Note: the PDK is modified. The flow below ran on IHP SG13G2 with a modified .lib file, in which the cells' delays, pin capacitances and power were randomly rescaled. The results are therefore not those of the original IHP SG13G2. The other PDK files (.lef, .gds, wire RC) are unchanged.

**src/rtl/csr_trap_unit.sv**
```systemverilog
// Machine-mode CSR file with trap entry/return sequencing for a single hart.
// Traps and mret produce a one-cycle redirect pulse toward the fetch unit.
module csr_trap_unit #(
  parameter int              XLEN      = 64,
  parameter logic [XLEN-1:0] HARTID    = {XLEN{1'b0}},
  parameter logic [XLEN-1:0] MTVEC_RST = {XLEN{1'b0}}
) (
  input  logic            clk,
  input  logic            rst,
  input  logic [1:0]      csr_op_i,
  input  logic [11:0]     csr_addr_i,
  input  logic [XLEN-1:0] csr_wdata_i,
  output logic [XLEN-1:0] csr_rdata_o,
  output logic            csr_illegal_o,
  input  logic            retire_i,
  input  logic            exc_valid_i,
  input  logic [3:0]      exc_cause_i,
  input  logic [XLEN-1:0] exc_pc_i,
  input  logic [XLEN-1:0] exc_tval_i,
  input  logic            mret_i,
  input  logic            int_ok_i,
  input  logic [XLEN-1:0] int_pc_i,
  input  logic            msip_i,
  input  logic            mtip_i,
  input  logic            meip_i,
  output logic            redirect_valid_o,
  output logic [XLEN-1:0] redirect_pc_o,
  output logic            int_taken_o
);

  localparam logic [11:0] A_MSTATUS  = 12'h300;
  localparam logic [11:0] A_MIE      = 12'h304;
  localparam logic [11:0] A_MTVEC    = 12'h305;
  localparam logic [11:0] A_MEPC     = 12'h341;
  localparam logic [11:0] A_MCAUSE   = 12'h342;
  localparam logic [11:0] A_MTVAL    = 12'h343;
  localparam logic [11:0] A_MIP      = 12'h344;
  localparam logic [11:0] A_MCYCLE   = 12'hB00;
  localparam logic [11:0] A_MINSTRET = 12'hB02;
  localparam logic [11:0] A_MHARTID  = 12'hF14;

  localparam logic [XLEN-1:0] IRQ_MASK = {{(XLEN-12){1'b0}}, 12'h888};
  localparam logic [XLEN-1:0] ONE      = {{(XLEN-1){1'b0}}, 1'b1};
  localparam logic [XLEN-1:0] ZERO     = {XLEN{1'b0}};

  typedef enum logic [0:0] {
    ST_IDLE     = 1'b0,
    ST_REDIRECT = 1'b1
  } state_t;

  state_t          r_state;
  state_t          w_state_nxt;
  logic            r_mstatus_mie;
  logic            r_mstatus_mpie;
  logic [XLEN-1:0] r_mie;
  logic [XLEN-1:0] r_mip;
  logic [XLEN-1:0] r_mtvec;
  logic [XLEN-1:0] r_mepc;
  logic [XLEN-1:0] r_mcause;
  logic [XLEN-1:0] r_mtval;
  logic [XLEN-1:0] r_mcycle;
  logic [XLEN-1:0] r_minstret;
  logic            r_redirect_valid;
  logic [XLEN-1:0] r_redirect_pc;
  logic            r_int_taken;

  logic [XLEN-1:0] w_mstatus_rd;
  logic [XLEN-1:0] w_old;
  logic [XLEN-1:0] w_new;
  logic            w_legal_addr;
  logic            w_readonly;
  logic            w_wr_req;
  logic [XLEN-1:0] w_irq;
  logic            w_pending;
  logic [3:0]      w_int_code;
  logic            w_idle;
  logic            w_exc_take;
  logic            w_int_take;
  logic            w_mret_take;
  logic            w_csr_we;
  logic [XLEN-1:0] w_base;
  logic [XLEN-1:0] w_target;
  logic            w_redirect_valid_nxt;
  logic [XLEN-1:0] w_redirect_pc_nxt;
  logic            w_int_taken_nxt;

  // MPP is hardwired to machine mode, so only MIE/MPIE are stored.
  assign w_mstatus_rd = {{(XLEN-13){1'b0}}, 2'b11, 3'b000, r_mstatus_mpie,
                         3'b000, r_mstatus_mie, 3'b000};

  // CSR read mux, address decode and read-only classification.
  always_comb begin
    w_old        = ZERO;
    w_legal_addr = 1'b1;
    w_readonly   = 1'b0;
    case (csr_addr_i)
      A_MSTATUS:  w_old = w_mstatus_rd;
      A_MIE:      w_old = r_mie;
      A_MTVEC:    w_old = r_mtvec;
      A_MEPC:     w_old = r_mepc;
      A_MCAUSE:   w_old = r_mcause;
      A_MTVAL:    w_old = r_mtval;
      A_MIP:      begin w_old = r_mip;  w_readonly = 1'b1; end
      A_MCYCLE:   w_old = r_mcycle;
      A_MINSTRET: w_old = r_minstret;
      A_MHARTID:  begin w_old = HARTID; w_readonly = 1'b1; end
      default:    w_legal_addr = 1'b0;
    endcase
  end

  // Read-modify-write value and whether the op actually writes.
  always_comb begin
    w_new    = w_old;
    w_wr_req = 1'b0;
    case (csr_op_i)
      2'b01:   begin w_new = csr_wdata_i;          w_wr_req = 1'b1; end
      2'b10:   begin w_new = w_old | csr_wdata_i;  w_wr_req = (csr_wdata_i != ZERO); end
      2'b11:   begin w_new = w_old & ~csr_wdata_i; w_wr_req = (csr_wdata_i != ZERO); end
      default: begin w_new = w_old;                w_wr_req = 1'b0; end
    endcase
  end

  assign csr_rdata_o = w_old;

  // Illegal access is reported regardless of FSM state or competing events.
  always_comb begin
    if (csr_op_i != 2'b00) begin
      csr_illegal_o = ~w_legal_addr | (w_readonly & w_wr_req);
    end else begin
      csr_illegal_o = 1'b0;
    end
  end

  assign w_irq     = r_mie & r_mip;
  assign w_pending = r_mstatus_mie & (|w_irq);

  // Interrupt cause selection: external, then software, then timer.
  always_comb begin
    if (w_irq[11]) begin
      w_int_code = 4'd11;
    end else if (w_irq[3]) begin
      w_int_code = 4'd3;
    end else begin
      w_int_code = 4'd7;
    end
  end

  assign w_idle      = (r_state == ST_IDLE);
  assign w_exc_take  = w_idle & exc_valid_i;
  assign w_int_take  = w_idle & w_pending & int_ok_i & ~exc_valid_i;
  assign w_mret_take = w_idle & mret_i & ~exc_valid_i & ~w_int_take;
  assign w_csr_we    = w_idle & w_wr_req & ~csr_illegal_o & ~exc_valid_i
                     & ~w_int_take & ~mret_i;

  assign w_base = {r_mtvec[XLEN-1:2], 2'b00};

  // Redirect target: vectored mode only applies to interrupts.
  always_comb begin
    if (w_exc_take) begin
      w_target = w_base;
    end else if (w_int_take) begin
      if (r_mtvec[0]) begin
        w_target = w_base + {{(XLEN-6){1'b0}}, w_int_code, 2'b00};
      end else begin
        w_target = w_base;
      end
    end else begin
      w_target = r_mepc;
    end
  end

  // FSM state register.
  always_ff @(posedge clk) begin
    if (rst) begin
      r_state <= ST_IDLE;
    end else begin
      r_state <= w_state_nxt;
    end
  end

  // FSM next state and next redirect outputs.
  always_comb begin
    w_state_nxt          = r_state;
    w_redirect_valid_nxt = 1'b0;
    w_redirect_pc_nxt    = r_redirect_pc;
    w_int_taken_nxt      = 1'b0;
    case (r_state)
      ST_IDLE: begin
        if (w_exc_take | w_int_take | w_mret_take) begin
          w_state_nxt          = ST_REDIRECT;
          w_redirect_valid_nxt = 1'b1;
          w_redirect_pc_nxt    = w_target;
          w_int_taken_nxt      = w_int_take;
        end else begin
          w_state_nxt = ST_IDLE;
        end
      end
      ST_REDIRECT: w_state_nxt = ST_IDLE;
      default:     w_state_nxt = ST_IDLE;
    endcase
  end

  // Registered redirect outputs.
  always_ff @(posedge clk) begin
    if (rst) begin
      r_redirect_valid <= 1'b0;
      r_redirect_pc    <= ZERO;
      r_int_taken      <= 1'b0;
    end else begin
      r_redirect_valid <= w_redirect_valid_nxt;
      r_redirect_pc    <= w_redirect_pc_nxt;
      r_int_taken      <= w_int_taken_nxt;
    end
  end

  assign redirect_valid_o = r_redirect_valid;
  assign redirect_pc_o    = r_redirect_pc;
  assign int_taken_o      = r_int_taken;

  // Interrupt line sampling and free-running counters.
  always_ff @(posedge clk) begin
    if (rst) begin
      r_mip      <= ZERO;
      r_mcycle   <= ZERO;
      r_minstret <= ZERO;
    end else begin
      r_mip <= {{(XLEN-12){1'b0}}, meip_i, 3'b000, mtip_i, 3'b000, msip_i, 3'b000};
      if (w_csr_we && (csr_addr_i == A_MCYCLE)) begin
        r_mcycle <= w_new;
      end else begin
        r_mcycle <= r_mcycle + ONE;
      end
      if (w_csr_we && (csr_addr_i == A_MINSTRET)) begin
        r_minstret <= w_new;
      end else if (retire_i) begin
        r_minstret <= r_minstret + ONE;
      end else begin
        r_minstret <= r_minstret;
      end
    end
  end

  // Trap entry, mret and software writes to the trap CSRs, in priority order.
  always_ff @(posedge clk) begin
    if (rst) begin
      r_mstatus_mie  <= 1'b0;
      r_mstatus_mpie <= 1'b0;
      r_mie          <= ZERO;
      r_mtvec        <= MTVEC_RST;
      r_mepc         <= ZERO;
      r_mcause       <= ZERO;
      r_mtval        <= ZERO;
    end else if (w_exc_take) begin
      r_mepc         <= exc_pc_i & ~ONE;
      r_mcause       <= {1'b0, {(XLEN-5){1'b0}}, exc_cause_i};
      r_mtval        <= exc_tval_i;
      r_mstatus_mpie <= r_mstatus_mie;
      r_mstatus_mie  <= 1'b0;
    end else if (w_int_take) begin
      r_mepc         <= int_pc_i & ~ONE;
      r_mcause       <= {1'b1, {(XLEN-5){1'b0}}, w_int_code};
      r_mtval        <= ZERO;
      r_mstatus_mpie <= r_mstatus_mie;
      r_mstatus_mie  <= 1'b0;
    end else if (w_mret_take) begin
      r_mstatus_mie  <= r_mstatus_mpie;
      r_mstatus_mpie <= 1'b1;
    end else if (w_csr_we) begin
      case (csr_addr_i)
        A_MSTATUS: begin
          r_mstatus_mie  <= w_new[3];
          r_mstatus_mpie <= w_new[7];
        end
        A_MIE:    r_mie    <= w_new & IRQ_MASK;
        A_MTVEC:  r_mtvec  <= {w_new[XLEN-1:2], 1'b0, w_new[0]};
        A_MEPC:   r_mepc   <= w_new & ~ONE;
        A_MCAUSE: r_mcause <= w_new;
        A_MTVAL:  r_mtval  <= w_new;
        default:  r_mtval  <= r_mtval;
      endcase
    end else begin
      r_mstatus_mie <= r_mstatus_mie;
    end
  end

endmodule

```
**config.mk**
```make
export PLATFORM = ihp-sg13g2
export DESIGN_NAME = csr_trap_unit
export DESIGN_NICKNAME = d
export VERILOG_FILES = /design/src/rtl/csr_trap_unit.sv
export SDC_FILE = /design/constraint.sdc
export NUM_CORES = 1
export LEC_CHECK = 0
export BUFFER_PORTS_ARGS = -buffer_cell sg13g2_buf_1
export CAP_MARGIN = 20
export CELL_PAD_IN_SITES_DETAIL_PLACEMENT = 1
export CELL_PAD_IN_SITES_GLOBAL_PLACEMENT = 1
export CORE_MARGIN = 22
export CORE_UTILIZATION = 35
export CTS_CLUSTER_DIAMETER = 60
export DETAILED_ROUTE_END_ITERATION = 6
export HOLD_SLACK_MARGIN = 0.08
export LIB_FILES = /design/modified/sg13g2_stdcell_typ_1p20V_25C.lib
export PLACE_DENSITY_LB_ADDON = 0.1
export SLEW_MARGIN = 20
export SYNTH_ARGS = -nofsm -noshare
export SYNTH_HDL_FRONTEND = slang
export SYNTH_SLANG_ARGS = --single-unit
```
**constraint.sdc**
```tcl
create_clock -name clk -period 4.7 [get_ports clk]
set_clock_uncertainty 0.05 [all_clocks]
set_input_delay 0.705 -clock clk [delete_from_list [all_inputs] [get_ports clk]]
set_output_delay 0.705 -clock clk [all_outputs]
set_load 0.01 [all_outputs]
```
**ihp-sg13g2_excerpts/config.mk**
```make
# Excerpt of ihp-sg13g2/config.mk
# A value set with ?= is a default, which the design's own settings replace.
export DONT_USE_CELLS += \
sg13g2_lgcp_1 \
sg13g2_sighold \
sg13g2_slgcp_1 \
sg13g2_dfrbp_2
export IO_PLACER_V ?= Metal2
export IO_PLACER_H ?= Metal3
export MIN_ROUTING_LAYER    ?= Metal2
export MAX_ROUTING_LAYER    ?= Metal5
```
**ihp-sg13g2_excerpts/tech.lef**
```lef
# Excerpt of ihp-sg13g2/lef/sg13g2_tech.lef
LAYER Metal1
  TYPE ROUTING ;
  DIRECTION HORIZONTAL ;
  PITCH 0.42 ;
  WIDTH 0.16 ;
END Metal1
LAYER Metal2
  TYPE ROUTING ;
  DIRECTION VERTICAL ;
  PITCH 0.48 ;
  WIDTH 0.20 ;
END Metal2
LAYER Metal3
  TYPE ROUTING ;
  DIRECTION HORIZONTAL ;
  PITCH 0.42 ;
  WIDTH 0.20 ;
END Metal3
LAYER Metal4
  TYPE ROUTING ;
  DIRECTION VERTICAL ;
  PITCH 0.48 ;
  WIDTH 0.20 ;
END Metal4
LAYER Metal5
  TYPE ROUTING ;
  DIRECTION HORIZONTAL ;
  PITCH 0.42 ;
  WIDTH 0.20 ;
END Metal5
# Excerpt of ihp-sg13g2/lef/sg13g2_stdcell.lef
SITE CoreSite
  CLASS CORE ;
  SIZE 0.48 BY 3.78 ;
END CoreSite
```
**ihp-sg13g2_excerpts/setRC.tcl**
```tcl
# Excerpt of ihp-sg13g2/setRC.tcl
# kohm/um and pF/um, for estimates until the routed wires are extracted.
set_layer_rc -layer Metal2 -resistance 2.53519E-03 -capacitance 1.69121E-04
set_layer_rc -layer Metal3 -resistance 1.54329E-03 -capacitance 1.82832E-04
set_layer_rc -layer Metal4 -resistance 6.31424E-04 -capacitance 1.66454E-04
set_layer_rc -layer Metal5 -resistance 6.84051E-04 -capacitance 8.57431E-05
set_wire_rc -signal -resistance 2.07259E-03 -capacitance 1.73072E-04
set_wire_rc -clock -resistance 2.48603E-03 -capacitance 1.44812E-04
```
**ihp-sg13g2_excerpts/modified/cells.lib**
```liberty
/* modified .lib: these are not the original PDK's values */
/* An excerpt, not the whole library; the values are the modified ones that the flow read. It holds,
   for a selection of cell families, the type with the most total area after synthesis of run 1. It
   also covers part of the worst setup path after layout of run 1. Some of that path's arcs have
   their delay table, with only the index points near the path's slews and loads. Of an arc's
   conditions, only those that set its delay on the path are kept. Further tables are examples, with
   their first few index points only. Other cells, attributes and tables are omitted. */
/* /design/modified/sg13g2_stdcell_typ_1p20V_25C.lib (modified) */
library (sg13g2_stdcell_typ_1p20V_25C) {
  delay_model : table_lookup;
  capacitive_load_unit (1,pf);
  leakage_power_unit : "1pW";
  time_unit : "1ns";
  voltage_unit : "1V";
  nom_voltage : 1.2;
  power_lut_template (POWER_7x7ds1) {
    variable_1 : input_transition_time;
    variable_2 : total_output_net_capacitance;
  }
  lu_table_template (TIMING_DELAY_7x7ds1) {
    variable_1 : input_net_transition;
    variable_2 : total_output_net_capacitance;
  }
  power_lut_template (passive_POWER_7x1ds1) {
    variable_1 : input_transition_time;
  }
  cell (sg13g2_a21oi_1) {
    area : 9.072;
    cell_leakage_power : 259.863;
    pin (Y) {
      direction : "output";
      function : "!((A1*A2)+B1)";
      internal_power () {
        related_pin : "B1";
        rise_power (POWER_7x7ds1) {
          index_1 ("0.0186, 0.0966");
          index_2 ("0.001, 0.0234");
          values ( \
            "0.00145515, 0.00174549", \
            "0.00141658, 0.00158401" \
          );
        }
      }
    }
    pin (A1) {
      direction : "input";
      capacitance : 0.00277281;
    }
    pin (A2) {
      direction : "input";
      capacitance : 0.00280553;
    }
    pin (B1) {
      direction : "input";
      capacitance : 0.00264803;
    }
  }
  cell (sg13g2_a22oi_1) {
    area : 10.8486;
    pin (Y) {
      direction : "output";
      function : "!((A1*A2)+(B1*B2))";
      timing () {
        related_pin : "B2";
        timing_sense : negative_unate;
        timing_type : combinational;
        when : "(A1 * !A2)";
        cell_fall (TIMING_DELAY_7x7ds1) {
          index_1 ("0.174, 0.3294, 0.6408, 1.263");
          index_2 ("0.001, 0.0234");
          values ( \
            "0.0942071, 0.262289", \
            "0.118849, 0.334077", \
            "0.153289, 0.440587", \
            "0.198439, 0.591824" \
          );
        }
      }
    }
    pin (A1) {
      direction : "input";
      capacitance : 0.00285532;
    }
    pin (A2) {
      direction : "input";
      capacitance : 0.00284803;
    }
    pin (B1) {
      direction : "input";
      capacitance : 0.00279484;
    }
    pin (B2) {
      direction : "input";
      capacitance : 0.00277416;
    }
  }
  cell (sg13g2_and2_1) {
    area : 9.072;
    cell_leakage_power : 233.937;
    pin (X) {
      direction : "output";
      function : "(A*B)";
      timing () {
        related_pin : "A";
        timing_sense : positive_unate;
        timing_type : combinational;
        cell_rise (TIMING_DELAY_7x7ds1) {
          index_1 ("0.0186, 0.0966, 0.174");
          index_2 ("0.001, 0.0234, 0.039");
          values ( \
            "0.113369, 0.23099, 0.305722", \
            "0.168413, 0.287699, 0.362301", \
            "0.204535, 0.325233, 0.400222" \
          );
        }
      }
    }
    pin (A) {
      direction : "input";
      capacitance : 0.00236458;
    }
    pin (B) {
      direction : "input";
      capacitance : 0.00235859;
    }
  }
  cell (sg13g2_buf_1) {
    area : 7.2576;
    pin (X) {
      direction : "output";
      function : "A";
      timing () {
        related_pin : "A";
        timing_sense : positive_unate;
        timing_type : combinational;
        cell_rise (TIMING_DELAY_7x7ds1) {
          index_1 ("0.0186, 0.0966, 0.174, 0.3294, 0.6408, 1.263");
          index_2 ("0.001, 0.0234, 0.039, 0.0648, 0.108");
          values ( \
            "0.0889646, 0.206414, 0.284415, 0.413166, 0.628235", \
            "0.148524, 0.267118, 0.345246, 0.473795, 0.689193", \
            "0.185781, 0.305694, 0.383674, 0.512439, 0.727549", \
            "0.237905, 0.36284, 0.440673, 0.568857, 0.783714", \
            "0.30798, 0.445724, 0.522889, 0.65091, 0.864969", \
            "0.402322, 0.564158, 0.641183, 0.768182, 0.982531" \
          );
        }
      }
    }
    pin (A) {
      direction : "input";
      capacitance : 0.00224076;
    }
  }
  cell (sg13g2_buf_8) {
    area : 23.5872;
    cell_leakage_power : 1371.53;
    pin (X) {
      direction : "output";
      function : "A";
    }
    pin (A) {
      direction : "input";
      capacitance : 0.00848012;
    }
  }
  cell (sg13g2_dfrbpq_1) {
    area : 48.9888;
    cell_leakage_power : 1199.71;
    pin (Q) {
      direction : "output";
      function : "IQ";
      timing () {
        related_pin : "CLK";
        timing_sense : non_unate;
        timing_type : rising_edge;
        cell_rise (TIMING_DELAY_7x7ds1) {
          index_1 ("0.0186, 0.0966");
          index_2 ("0.001, 0.0234, 0.039");
          values ( \
            "0.236031, 0.33455, 0.399957", \
            "0.292763, 0.39215, 0.457732" \
          );
        }
      }
    }
    pin (CLK) {
      direction : "input";
      capacitance : 0.00265889;
      internal_power () {
        rise_power (passive_POWER_7x1ds1) {
          index_1 ("0.0186, 0.0966, 0.174");
          values ( \
            "0.00729089, 0.00703593, 0.00705335" \
          );
        }
      }
    }
    pin (D) {
      direction : "input";
      capacitance : 0.00136284;
    }
    pin (RESET_B) {
      direction : "input";
      capacitance : 0.00488319;
    }
    ff (IQ,IQN) {
      clear : "RESET_B'";
      clocked_on : "CLK";
      next_state : "D";
    }
  }
  cell (sg13g2_inv_1) {
    area : 5.4432;
    cell_leakage_power : 74.9738;
    pin (Y) {
      direction : "output";
      function : "!(A)";
      timing () {
        related_pin : "A";
        timing_sense : negative_unate;
        timing_type : combinational;
        cell_rise (TIMING_DELAY_7x7ds1) {
          index_1 ("0.0966, 0.174, 0.3294");
          index_2 ("0.001, 0.0234");
          values ( \
            "0.0649284, 0.207628", \
            "0.0806187, 0.262479", \
            "0.100163, 0.347332" \
          );
        }
      }
    }
    pin (A) {
      direction : "input";
      capacitance : 0.00344094;
    }
  }
  cell (sg13g2_mux2_1) {
    area : 18.144;
    cell_leakage_power : 335.021;
    pin (X) {
      direction : "output";
      function : "(!S*A0)+(S*A1)";
      timing () {
        related_pin : "A0";
        timing_sense : positive_unate;
        timing_type : combinational;
        cell_rise (TIMING_DELAY_7x7ds1) {
          index_1 ("0.0186, 0.0966, 0.174");
          index_2 ("0.001, 0.0234");
          values ( \
            "0.133751, 0.25331", \
            "0.193875, 0.313996", \
            "0.234789, 0.356422" \
          );
        }
      }
    }
    pin (A0) {
      direction : "input";
      capacitance : 0.00289177;
    }
    pin (A1) {
      direction : "input";
      capacitance : 0.00299999;
    }
    pin (S) {
      direction : "input";
      capacitance : 0.00525232;
    }
  }
  cell (sg13g2_nand2_1) {
    area : 7.2576;
    cell_leakage_power : 145.43;
    pin (Y) {
      direction : "output";
      function : "!(A*B)";
      timing () {
        related_pin : "A";
        timing_sense : negative_unate;
        timing_type : combinational;
        cell_rise (TIMING_DELAY_7x7ds1) {
          index_1 ("0.0186, 0.0966");
          index_2 ("0.001, 0.0234, 0.039");
          values ( \
            "0.0238539, 0.0912033, 0.136601", \
            "0.0458909, 0.135989, 0.183006" \
          );
        }
      }
      internal_power () {
        related_pin : "B";
        rise_power (POWER_7x7ds1) {
          index_1 ("0.0186, 0.0966");
          index_2 ("0.001, 0.0234");
          values ( \
            "0.00186061, 0.00200133", \
            "0.0017151, 0.00187149" \
          );
        }
      }
    }
    pin (A) {
      direction : "input";
      capacitance : 0.00328996;
    }
    pin (B) {
      direction : "input";
      capacitance : 0.00339506;
    }
  }
  cell (sg13g2_nor2_1) {
    area : 7.2576;
    cell_leakage_power : 156.725;
    pin (Y) {
      direction : "output";
      function : "!(A+B)";
    }
    pin (A) {
      direction : "input";
      capacitance : 0.00270621;
    }
    pin (B) {
      direction : "input";
      capacitance : 0.00259796;
    }
  }
  cell (sg13g2_nor3_1) {
    area : 9.072;
    pin (Y) {
      direction : "output";
      function : "!(A+B+C)";
      timing () {
        related_pin : "C";
        timing_sense : negative_unate;
        timing_type : combinational;
        cell_rise (TIMING_DELAY_7x7ds1) {
          index_1 ("0.0186, 0.0966, 0.174, 0.3294");
          index_2 ("0.001, 0.0234");
          values ( \
            "0.05497, 0.255903", \
            "0.079928, 0.28532", \
            "0.0963977, 0.315647", \
            "0.11943, 0.375461" \
          );
        }
      }
    }
    pin (A) {
      direction : "input";
      capacitance : 0.00267977;
    }
    pin (B) {
      direction : "input";
      capacitance : 0.00268981;
    }
    pin (C) {
      direction : "input";
      capacitance : 0.0025799;
    }
  }
  cell (sg13g2_o21ai_1) {
    area : 9.072;
    cell_leakage_power : 216.554;
    pin (Y) {
      direction : "output";
      function : "!((A1+A2)*B1)";
      timing () {
        related_pin : "A1";
        timing_sense : negative_unate;
        timing_type : combinational;
        cell_rise (TIMING_DELAY_7x7ds1) {
          index_1 ("0.0186, 0.0966, 0.174");
          index_2 ("0.001, 0.0234");
          values ( \
            "0.0768677, 0.257171", \
            "0.109651, 0.294437", \
            "0.130967, 0.32633" \
          );
        }
      }
    }
    pin (A1) {
      direction : "input";
      capacitance : 0.00397843;
    }
    pin (A2) {
      direction : "input";
      capacitance : 0.00394191;
    }
    pin (B1) {
      direction : "input";
      capacitance : 0.00378736;
    }
  }
  cell (sg13g2_or3_1) {
    area : 12.7008;
    cell_leakage_power : 185.323;
    pin (X) {
      direction : "output";
      function : "(A+B+C)";
      timing () {
        related_pin : "A";
        timing_sense : positive_unate;
        timing_type : combinational;
        cell_rise (TIMING_DELAY_7x7ds1) {
          index_1 ("0.0186, 0.0966, 0.174");
          index_2 ("0.001, 0.0234");
          values ( \
            "0.0742399, 0.152027", \
            "0.121258, 0.199499", \
            "0.153225, 0.232721" \
          );
        }
      }
    }
    pin (A) {
      direction : "input";
      capacitance : 0.0025164;
    }
    pin (B) {
      direction : "input";
      capacitance : 0.0024518;
    }
    pin (C) {
      direction : "input";
      capacitance : 0.00233099;
    }
  }
  cell (sg13g2_tiehi) {
    area : 7.2576;
    cell_leakage_power : 116.713;
    pin (L_HI) {
      direction : "output";
      function : "1";
    }
  }
  cell (sg13g2_xnor2_1) {
    area : 14.5152;
    cell_leakage_power : 449.912;
    pin (Y) {
      direction : "output";
      function : "!(A^B)";
      timing () {
        related_pin : "A";
        timing_sense : non_unate;
        timing_type : combinational;
        cell_rise (TIMING_DELAY_7x7ds1) {
          index_1 ("0.0186, 0.0966");
          index_2 ("0.001, 0.0234");
          values ( \
            "0.069627, 0.238611", \
            "0.10488, 0.279786" \
          );
        }
      }
    }
    pin (A) {
      direction : "input";
      capacitance : 0.0047223;
    }
    pin (B) {
      direction : "input";
      capacitance : 0.00427418;
    }
  }
}
```
Results with the modified .lib:
# Yosys cells after proc, flatten, opt, wreduce, memory -nomap -nowiden
# Cells that the tools add are included.
dict set report classes {
  eq_ne 15
  n_reduce_logical 33
  bitwise_logic 30
  n_mux 39
  n_addsub 3
}
# operator count
set op_table {}
lappend op_table {{$mux W64} 20}
lappend op_table {{$pmux W64 S9} 1}
lappend op_table {{$pmux W64 S3} 1}
lappend op_table {{$add A64 B1 Y64 const B} 2}
lappend op_table {{$eq A12 B10 Y1 const B} 7}
lappend op_table {{$add A64 B6 Y64} 1}
lappend op_table {{$and A12 B64 Y64} 1}
lappend op_table {{$and A64 B64 Y64} 1}
lappend op_table {{$not A64 Y64} 1}
lappend op_table {{$or A64 B64 Y64} 1}
lappend op_table {{$reduce_bool A64 Y1} 1}
lappend op_table {{$reduce_or A64 Y1} 1}
lappend op_table {{$eq A12 B12 Y1 const B} 3}
lappend op_table {{$reduce_and A3 Y1} 5}
lappend op_table {{$and A1 B1 Y1} 14}
lappend op_table {{$mux W1} 12}
lappend op_table {{$reduce_bool A2 Y1} 6}
lappend op_table {{$reduce_bool A3 Y1} 4}
lappend op_table {{$reduce_and A5 Y1} 2}
lappend op_table {{$reduce_or A10 Y1} 1}
lappend op_table {{$not A1 Y1} 9}
lappend op_table {{$mux W4} 2}
lappend op_table {{$reduce_bool A4 Y1} 2}
lappend op_table {{$reduce_or A2 Y1} 4}
lappend op_table {{other kinds (10)} 18}
dict set report totals {
  elab_cells 137
  output_inout_bits 131
  input_bits 283
  reg_bits 518
}

# Longest topological paths before layout
# Gate-level depths: netlist of run 1.
dict set report depth {
  word_depth 15
  ltp_mapped 13
  mapped_depth_nobuf 8
}

# Worst setup path before layout of run 1
# OpenSTA, ideal clock, no wires.
dict set report synth_timing {
  path_kind {input -> output}
  from {input port csr_addr_i[8]}
  to {output port csr_rdata_o[55]}
  path_stages 9
  required_time_ns 3.945
  path_slack_ns 1.723
  path_buffers 4
  t_arrival_ns 2.222
  path_cell_list {and2_1 buf_4 nand3_1 buf_4 nor3_1 buf_1 buf_1 a221oi_1 inv_1}
}
dict set report synth_between {
  elab_chain_len 2
  word_cells_on_any_way 10
  classes_between {eq/ne (9); mux (1)}
}
# element line_no
set synth_lines {}
lappend synth_lines {{from (decl)} 11} ;# input logic [11:0] csr_addr_i,
lappend synth_lines {{$eq A12 B12 Y1 or $eq A12 B10 Y1 (tied branches)} 96} ;# case (csr_addr_i)
lappend synth_lines {{$pmux W64 S9 (*)} 96}
lappend synth_lines {{to (decl)} 13} ;# output logic [XLEN-1:0] csr_rdata_o,
# Every way passes the cells marked *; elsewhere a longest branch is shown, timed or not.

# Worst setup path after layout of run 1
dict set report layout_timing {
  from {input port csr_addr_i[1]}
  to {output port csr_rdata_o[31]}
}
# Same word-level chain as after synthesis.

# Use of the excerpt's cells after synthesis of run 1
# cell_type count area_um2
set synth_cell_usage {}
lappend synth_cell_usage {dfrbpq_1 455 22289.9}
lappend synth_cell_usage {nand2_1 499 3621.5}
lappend synth_cell_usage {a21oi_1 394 3574.4}
lappend synth_cell_usage {o21ai_1 276 2503.9}
lappend synth_cell_usage {xnor2_1 168 2438.6}
lappend synth_cell_usage {nor2_1 333 2416.8}
lappend synth_cell_usage {nor3_1 262 2376.9}
lappend synth_cell_usage {a22oi_1 216 2343.3}
lappend synth_cell_usage {buf_8 76 1792.6}
lappend synth_cell_usage {mux2_1 93 1687.4}
lappend synth_cell_usage {buf_1 232 1683.8}
lappend synth_cell_usage {inv_1 217 1181.2}
lappend synth_cell_usage {and2_1 47 426.4}
lappend synth_cell_usage {or3_1 10 127.0}
lappend synth_cell_usage {tiehi 1 7.3}
lappend synth_cell_usage {{other types (24)} 869 10411.0}
lappend synth_cell_usage {{all cells} 4148 58881.8}

# Slew, load and delay along the final worst setup path of run 1
# Extracted parasitics: loads include the wires, and delays are computed at the effective capacitance, not at the whole load.
dict set report layout_launch {
  path_kind {input -> output}
  port_arrival_ns 0.7050
}
# cell_type arc edges wire_delay_in_ns in_slew_ns output_load_pF cell_delay_ns
set layout_path_arcs {}
lappend layout_path_arcs {buf_1 A->X rise->rise 0.0000 0.0001 0.0519 0.3333}
lappend layout_path_arcs {buf_1 A->X rise->rise 0.0012 0.3864 0.0883 0.6972}
lappend layout_path_arcs {buf_1 A->X rise->rise 0.0081 0.6491 0.0525 0.5902}
lappend layout_path_arcs {buf_1 A->X rise->rise 0.0028 0.3945 0.0441 0.4821}
lappend layout_path_arcs {a22oi_1 B2->Y rise->fall 0.0004 0.3324 0.0054 0.1619}
lappend layout_path_arcs {nor3_1 C->Y fall->rise 0.0001 0.1448 0.0134 0.2084}
lappend layout_path_arcs {a221oi_1 C1->Y rise->fall 0.0003 0.2166 0.0083 0.1305}
lappend layout_path_arcs {inv_1 A->Y fall->rise 0.0002 0.1821 0.0034 0.1012}
lappend layout_path_arcs {buf_1 A->X rise->rise 0.0000 0.0812 0.0158 0.2148}
dict set report layout_capture {
  t_arrival_ns 3.6380
  required_time_ns 3.9450
  path_slack_ns 0.3070
}

Results with the modified .lib:
==> metrics, run 1 <==
crit share post-route between 90 and 100%; cell count after synthesis slightly above 4000; WL/cell slightly above 40 um; row count between 100 and 150; Hold EP r_mtval[12]; DPL Wire Length 175 mm; Post-Place Cells around 5100; share of layout cells above drive strength 1 ~7.4%; pre-CTS setup slack -595 ps; clock sink count between 400 and 500; Pleak ~12000 nW; final worst slack between 300 and 400 ps; CP arrival 3640 ps; vias per inst 6.26; slowest CP cell buf_1; final setup violation count 0; Clock transition at path regs 50 ps; vias in the first global route 34514; H-Tree Depth 4; CTS Buf Count 104; critical-path cell list buf_1, buf_1, buf_1, buf_1, a22oi_1, nor3_1, a221oi_1, inv_1, buf_1; TritonCTS clock tree done; overall die width roughly 450 um; hold path depth 3; largest net degree at the start of global routing 17; final hold viol count 0; routed wire length 213 mm; R2R Path End r_mtval[2]; Vias roughly 33000; CP Launch Type primary input; RSZ-0062 raised after global routing no; placed inst area 65100 um2; GRT overflow 0; setup TNS 0 ps; Power Density 149 nW/um2; CP peak stage delay ~700 ps; status finished, violations left; synthesized flop and latch total 455; main combinational cell family by area after synthesis simple AND/OR/NAND/NOR gates; Worst Path Required ~3900 ps; post-CTS setup buffers 0; starting density of the core 35.2%; Cell variety after synth 39; well tap count 0; Pre-antenna DRT Iters 5; crit end category output port; simple-gate share of the synthesized area 22.7%; failing checks fanout limit; main flop type after synthesis dfrbpq_1; port bufs approximately 400; Root Driver buf_16; Compound-Gate Fraction of Synth Area 18.6%; gp weighted congestion roughly 0.55; crit-path max FO 8; Non-Filler Instances between 5000 and 6000; XOR/XNOR Fraction of Synth Area around 4.8%; Final min period ~4400 ps; post-route cell area between 70000 and 80000 um2; Clock Tree Buf Depth 3; multiplexer share of the synthesized area under 10%; residual DRC count 0; initial antenna violation count 0; max-fanout violation count 1; synthesis warning total 1; Peak Freq approximately 230 MHz; worst skew pair latency ~700 ps; worst rel slew slack about three fifths; Syn Area/Cell 14.2 um2; Seq/Total Area, Yosys between 30% and 40%; Diodes inserted 0; max-cap violations 0; HP Start exc_tval_i[12]; Die ar. between 200000 and 250000 um2; Min-Delay Path Class primary input to register; Worst-Margin Slew 1040 ps; number of primary I/O pins ~410; FF-to-FF path depth 9; Setup CP Type primary input to output port; Slew Limit Fails 0; Final ANT Viol Nets 0; worst flop-to-flop path startpoint r_mip[3]; Starting DRT DRC Count 1864; critical path's most frequent cell buf_1; Die Ht around 450 um; Area Overhead vs Synth 21.0%; worst reg-to-reg setup slack around 660 ps; # nets final roughly 5500; GRT Total Usage approximately an eighth; synthesized area just under 60000 um2; maximum vdd drop ~8.8 mV; first-pass GRT wire length around 300 mm; Placeable Area between 150000 and 200000 um2
## synthesized netlist by cell type (2+ instances only)
cell      count  area [um2]
xor2_1       27         392
nor4_1       99        1080
nand4_1      68         740
nor2b_1      18         163
and4_1       29         421
inv_2         2        14.5
inv_1       217        1180
and3_2        9         114
dfrbpq_1    455       22300
or4_1         5        72.6
or3_1        10         127
nor3_1      262        2380
or2_1        12         109
and2_1       47         426
nor2_2        5        54.4
and3_1       14         178
nand3_1      86         780
buf_1       232        1680
mux2_1       93        1690
nor4_2       13         283
o21ai_1     276        2500
buf_8        76        1790
a21oi_2       2        29.0
nand3b_1      4        50.8
a21o_1       20         254
buf_4        94        1360
a21oi_1     394        3570
nand2_1     499        3620
a22oi_1     216        2340
nand2b_1     23         209
a221oi_1    153        2220
buf_16        4         181
nor3_2        7         114
buf_2       173        1570
nor2_1      333        2420
xnor2_1     168        2440
## sequential cells by signal (all words and copies together), names as in the netlist
register        count
r_mcycle           64
r_mtvec            63
r_mepc             63
r_mstatus_mie       1
redirect_pc_o      63
r_mcause           64
r_mie               3
r_mtval            64
r_minstret         64
r_mstatus_mpie      1
r_state             1
r_mip               3
int_taken_o         1
## critical path, delay by kind of cell
kind            cells  cell delay, ps
compound gates      2             290
buf+inv             6            2410
simple gates        1             210
## stage by stage
stage	hold WS (ps)	power (mW)	utilization, %
after detailed placement	354	4.48	38.9
after CTS	97.6	10.6	42.6
final	215	10.6	42.6
after global routing	103	10.9	42.6
after floorplan	340	4.08	-
after global placement	349	4.48	38.9
## cells by family (layout without fill, tap and decap cells)
family / count (synthesis) / after routing
and+or+nand+nor: 1544 / 1544
other: 2 / 456
buffers and inverters: 798 / 1455
DFF: 455 / 455
xor gates and xnor gates: 195 / 195
muxes: 93 / 93
AOI/OAI and AO/OA: 1061 / 1061
## repair_timing
| action | CTS | global route |
|---|---|---|
| hold buffers | 3 | 0 |
| resized for setup | 0 | 2 |
| endpoints found under the hold margin | 3 | 0 |
| endpoints found under the setup margin | 0 | 3 |
## how the worst max path moves through the flow
stage / start / endpoint / slack [ps] / cells after the start
CTS: csr_addr_i[0] / csr_rdata_o[38] / 210 / 10
floorplan: csr_addr_i[8] / csr_rdata_o[55] / 1720 / 9
detailed placement: csr_wdata_i[34] / r_mepc[44] / -600 / 14
global route: csr_addr_i[0] / csr_rdata_o[38] / 40 / 10
global placement: csr_op_i[1] / r_mcycle[32] / 160 / 9
finish: csr_addr_i[1] / csr_rdata_o[31] / 310 / 9
## area by class of cell
type,instances,area (um2)
fill,12089,96100
multi-input combinational,2893,28800
sequential,455,22300
timing repair buffer,1056,9560
clock buffer,145,5790
tie,456,3310
inverter,219,1200
clock inverter,35,323
## layer usage
metal   up-vias  global-route usage [%]  wire length, um
Metal1    16447                       -                -
Metal2    15818                    30.2           106000
Metal3      625                    22.2           100000
Metal4       21                   0.335             5560
Metal5        -                  0.0960              546
## cells in the final DEF (no fill, tap or decap), types with 2 or more instances in the layout
master         Yosys  layout
o21ai_1          276     276
nand3b_1           4       4
buf_16             4     125
nand4_1           68      68
nand2b_1          23      23
buf_1            232     884
inv_1            217     217
nor2_2             5       5
nand2_1          499     499
a22oi_1          216     216
nor4_1            99      99
nand3_1           86      86
dlygate4sd3_1      0       3
nor4_2            13      13
a21o_1            20      20
nor2_1           333     333
and2_1            47      47
or3_1             10      10
and4_1            29      29
a221oi_1         153     153
buf_2            173      85
mux2_1            93      93
nor2b_1           18      18
xnor2_1          168     168
xor2_1            27      27
inv_2              2      18
or4_1              5       5
a21oi_1          394     394
buf_8             76     103
nor3_1           262     262
and3_2             9       9
tiehi              1     455
nor3_2             7       7
inv_4              0      19
or2_1             12      12
and3_1            14      14
dfrbpq_1         455     455
a21oi_2            2       2
## report_power, final
group | switching [mW] | total, mW | internal [mW]
sequential | 0.0614 | 3.60 | 3.53
combinational | 0.574 | 0.847 | 0.272
clock | 1.72 | 6.19 | 4.45
Note: power is estimated with default switching activity, not from simulation.
==> run 2, diff against run 1 <==
- CORE_MARGIN: 22 -> default
Results with the modified .lib:
==> metrics, run 2 (same netlist as run 1, synthesis figures left out) <==
commonest non-fill, non-tap cells in the layout 845 x buf_1, 499 x nand2_1, 455 x dfrbpq_1, 455 x tiehi, 394 x a21oi_1; vias per inst 6.31 (+0.79%); multi-input combinational cell area 28800 um2 (unchanged); Critical Path End csr_rdata_o[36]; RSZ-0062 raised after global routing no; Hold WS 222 ps (+7.59 ps); maximum vdd drop 11.0 mV (+25%); leading cell type in the layout, fill and taps excluded buf_1; well tap count 0 (unchanged); crit-path max FO 8 (unchanged); Root Driver buf_16; routed wl Metal3 101 mm (+0.21%); worst skew pair latency 710 ps (about the same); worst flop-to-flop path startpoint r_mie[3]; gp weighted congestion 0.523 (-5.1%); max-cap violations 0 (unchanged); Slew Limit Fails 0 (unchanged); overall die width 445 um (-2.0%); Area Overhead vs Synth 20.6%; final setup violation count 0 (unchanged); WL/cell 40.5 um (+0.13%); post-route cell area 71000 um2 (-0.32%); Metal4 wire length 5.99 mm (+7.7%); row count 108 (unchanged); Setup CP Type primary input to output port; Seq. cell area 22300 um2 (unchanged); pre-CTS setup slack 15.0 ps (+610 ps); GR Util Metal3 23.4% (+1.2 points); Diodes inserted 0 (unchanged); Non-Filler Instances 5223 (-0.68%); Pre-antenna DRT Iters 5 (unchanged); starting density of the core 35.2% (unchanged); GRT Total Usage 13.5% (+0.46 points); DPL Wire Length 173 mm (-1.1%); Min-Delay Path Class primary input to register; Clock Tree Buf Depth 3 (unchanged); Post-Place Cells 5041 (-0.69%); first-pass GRT wire length 296 mm (-1.2%); # nets final 5435 (-0.60%); number of primary I/O pins 414 (unchanged); vias in the first global route 34163 (-1.0%); GRT overflow 0 (unchanged); Starting DRT DRC Count 2115 (+13%); crit share post-route 95.5% (+2.0 points); clock sink count 455 (unchanged); CTS Buf Count 106 (+1.9%); largest net degree at the start of global routing 17 (unchanged); failing checks fanout limit; Power Total 10.6 mW (-0.27%); CP arrival 3730 ps (+90 ps); residual DRC count 0 (unchanged); Layout Utilization 42.5% (-0.14 points); max-fanout violation count 1 (unchanged); final hold viol count 0 (unchanged); initial antenna violation count 0 (unchanged); Worst Path Required 3940 ps (about the same); Peak Freq 223 MHz (-2.1%); crit end category output port; Die ar. 198000 um2 (-3.9%); placed inst area 64900 um2 (-0.32%); share of layout cells above drive strength 1 7.49% (+0.11 points); Final ANT Viol Nets 0 (unchanged); port bufs 410 (unchanged); CP Launch Type primary input; FF-to-FF path depth 10 (+1); Placeable Area 167000 um2 (unchanged); GRT busiest layer Metal2; Clock transition at path regs 50 ps (about the same); final worst slack 211 ps (-96.0 ps); CP startpoint csr_addr_i[8]; H-Tree Depth 4 (unchanged); post-CTS setup buffers 0 (unchanged); worst reg-to-reg setup slack 410 ps (-250 ps); Die Ht 445 um (-2.0%); TritonCTS clock tree done; status finished, violations left; Power Density 149 nW/um2 (about the same); wire length on Metal2 104 mm (-1.6%); worst rel slew slack 48.0% (-11 points); Metal2 Resource Use GR 30.8% (+0.61 points); fillcell total 12089 (unchanged); setup TNS 0 ps (unchanged); Vias 32944 (+0.10%); Worst-Margin Slew 1310 ps (+264 ps); R2R Path End r_mtval[12]; routed wire length 211 mm (-0.55%); Pleak 11900 nW (+0.20%); Final min period 4490 ps (+96.0 ps); GR Util Metal4 0.289% (-0.047 points)
## run 2: final cells by class
cell class | count | share of cell area (%)
clock buffer | 141 | 8.09
clock inverter | 38 | 0.490
inverter | 219 | 1.68
multi-input combinational | 2893 | 40.5
sequential | 455 | 31.4
tie | 456 | 4.66
timing repair buffer | 1021 | 13.2
## run 2: layer usage
metal | share of wire (%) | vias to the layer above
Metal4 | 2.8 | 16
Metal1 | - | 16374
Metal2 | 49 | 15837
Metal3 | 48 | 717
Metal5 | 0.18 | -
## run 2: power breakdown
part	total, mW	switching [mW]	internal (mW)
Clock	6.16	1.72	4.44
Combinational	0.845	0.577	0.267
Sequential	3.60	0.0607	3.53
## run 2: timing repair
item	4_1_cts	5_1_grt
resized for setup	0	1
hold buffers	3	0
endpoints found under the hold margin	3	0
setup endpoints to repair	0	8
## run 2: worst min path at each step
stage                           start                end  slack (ps)  depth (start not counted)
floorplan                r_mcause[11]       r_mcause[11]         340                          2
global placement    redirect_pc_o[31]  redirect_pc_o[31]         360                          2
detailed placement   redirect_pc_o[2]   redirect_pc_o[2]         360                          2
CTS                    exc_tval_i[14]        r_mtval[14]         100                          3
global route           exc_tval_i[13]        r_mtval[13]         110                          3
finish                 exc_tval_i[14]        r_mtval[14]         220                          3
## run 2: critical path, stage by stage
cell      delay (ps)
buf_1             90
and2_1           360
and3_1           390
and2_1           750
buf_8            460
buf_1            380
a221oi_1         270
inv_1            110
buf_1            210
==> run 3, diff against run 2 <==
--- a/config.mk
+++ b/config.mk
@@ -9,5 +9,3 @@
 export CAP_MARGIN = 20
-export CELL_PAD_IN_SITES_DETAIL_PLACEMENT = 1
-export CELL_PAD_IN_SITES_GLOBAL_PLACEMENT = 1
-export CORE_UTILIZATION = 35
+export CORE_UTILIZATION = 65
 export CTS_CLUSTER_DIAMETER = 60
@@ -16,3 +14,3 @@
 export LIB_FILES = /design/modified/sg13g2_stdcell_typ_1p20V_25C.lib
-export PLACE_DENSITY_LB_ADDON = 0.1
+export PLACE_DENSITY = 0.89
 export SLEW_MARGIN = 20
--- a/constraint.sdc
+++ b/constraint.sdc
@@ -4,2 +4,2 @@
 set_output_delay 0.705 -clock clk [all_outputs]
-set_load 0.01 [all_outputs]
+set_load 0.1 [all_outputs]
Results with the modified .lib:
==> metrics, run 3 (same netlist as run 1, synthesis figures left out) <==
Placeable Area 89700 um2 (-46%); first-pass GRT wire length 263 mm (-11%); WL/cell 36.0 um (-11%); vias in the first global route 33489 (-2.0%); maximum vdd drop 4.46 mV (-59%); Clock transition at path regs 40 ps (about the same); commonest non-fill, non-tap cells in the layout 825 x buf_1, 499 x nand2_1, 455 x dfrbpq_1, 455 x tiehi, 394 x a21oi_1; status finished, violations left; Power Total 8.70 mW (-18%); RSZ-0062 raised after global routing no; well tap count 0 (unchanged); Layout Utilization 76.0% (+34 points); worst rel slew slack 58.0% (+10 points); post-CTS setup buffers 0 (unchanged); leading cell type in the layout, fill and taps excluded buf_1; routed wire length 183 mm (-13%); row count 79 (-27%); Peak Freq 227 MHz (+2.0%); Final ANT Viol Nets 0 (unchanged); final setup violation count 0 (unchanged); Worst-Margin Slew 1050 ps (-252 ps); Final min period 4400 ps (-88.2 ps); Pre-antenna DRT Iters 5 (unchanged); crit end category output port; vias per inst 7.16 (+14%); TritonCTS clock tree done; CP arrival 3650 ps (-80 ps); Metal4 wire length 29.0 mm (+380%); Post-CTS Hold Buffers 0 (-3); Root Driver buf_16; wire length on Metal2 73.9 mm (-29%); gp weighted congestion 0.572 (+9.3%); GRT Total Usage 20.4% (+6.9 points); max-cap violations 0 (unchanged); FF-to-FF path depth 8 (-2); Power Density 128 nW/um2 (-15%); Clock Tree Buf Depth 3 (unchanged); Min-Delay Path Class primary input to register; max-fanout violation count 1 (unchanged); hold path depth 2 (-1); clock sink count 455 (unchanged); largest net degree at the start of global routing 17 (unchanged); overall die width 336 um (-25%); CP Launch Type primary input; Top Metal Used Metal5; port bufs 410 (unchanged); Die ar. 113000 um2 (-43%); Worst Path Required 3940 ps (about the same); residual DRC count 0 (unchanged); initial antenna violation count 0 (unchanged); routed wl Metal3 76.9 mm (-24%); final hold viol count 0 (unchanged); Die Ht 336 um (-25%); Vias 36442 (+11%); pre-CTS setup slack 319 ps (+304 ps); # nets final 5353 (-1.5%); DPL Wire Length 142 mm (-18%); failing checks fanout limit; Pleak 3690 nW (-69%); CTS Buf Count 79 (-25%); Setup CP Type primary input to output port; crit share post-route 93.6% (-1.9 points); H-Tree Depth 4 (unchanged); worst skew pair latency 650 ps (-60 ps); Area Overhead vs Synth 15.8%; crit-path max FO 8 (unchanged); CTS resizes 0 (unchanged); Slew Limit Fails 0 (unchanged); final worst slack 299 ps (+88.2 ps); Starting DRT DRC Count 4699 (+120%); share of layout cells above drive strength 1 5.48% (-2.0 points); starting density of the core 65.6% (+30 points); setup TNS 0 ps (unchanged); number of primary I/O pins 414 (unchanged); GRT overflow 0 (unchanged); Diodes inserted 0 (unchanged)
-- run 3: worst paths after layout --
path	from	end	slack, ps
hold / removal	msip_i	r_mip[3]	210
setup / recovery	csr_addr_i[3]	csr_rdata_o[60]	300
setup reg to reg	r_mip[3]	redirect_pc_o[41]	870
hold reg to reg	redirect_pc_o[2]	redirect_pc_o[2]	370
-- run 3: final cells by class --
cell class | count | area (um2)
clock buffers | 90 | 3780
clock inverters | 9 | 76.2
flip-flops and latches | 455 | 22300
tie cells | 456 | 3310
repair buffers | 966 | 8730
fillers | 3701 | 21500
inverters | 219 | 1200
multi-input cells | 2893 | 28800
-- run 3: metrics by stage --
stage	std cells	hold slack (ps)	area, um2
after floorplan	4602	340	62200
after global placement	4989	346	64300
after detailed placement	4989	352	64300
after CTS	5088	141	68200
after global routing	5088	123	68200
final	5088	208	68200
-- run 3: layer usage --
metal | GRT usage, % | vias up
Metal1 | - | 16143
Metal2 | 46.9 | 16519
Metal3 | 30.9 | 3533
Metal4 | 4.76 | 247
Metal5 | 0.793 | -
-- run 3: worst max-delay path: stages --
cell	delay [ps]
buf_1	210
buf_1	280
nor2_1	270
nand2_1	580
buf_8	380
buf_1	280
o21ai_1	330
a221oi_1	200
inv_1	140
buf_8	250
-- run 3: power by group --
group	total, mW	internal [mW]	switching [mW]
logic	0.880	0.231	0.649
clock network	4.22	2.92	1.30
registers	3.60	3.53	0.0654
total	8.70	6.68	2.01
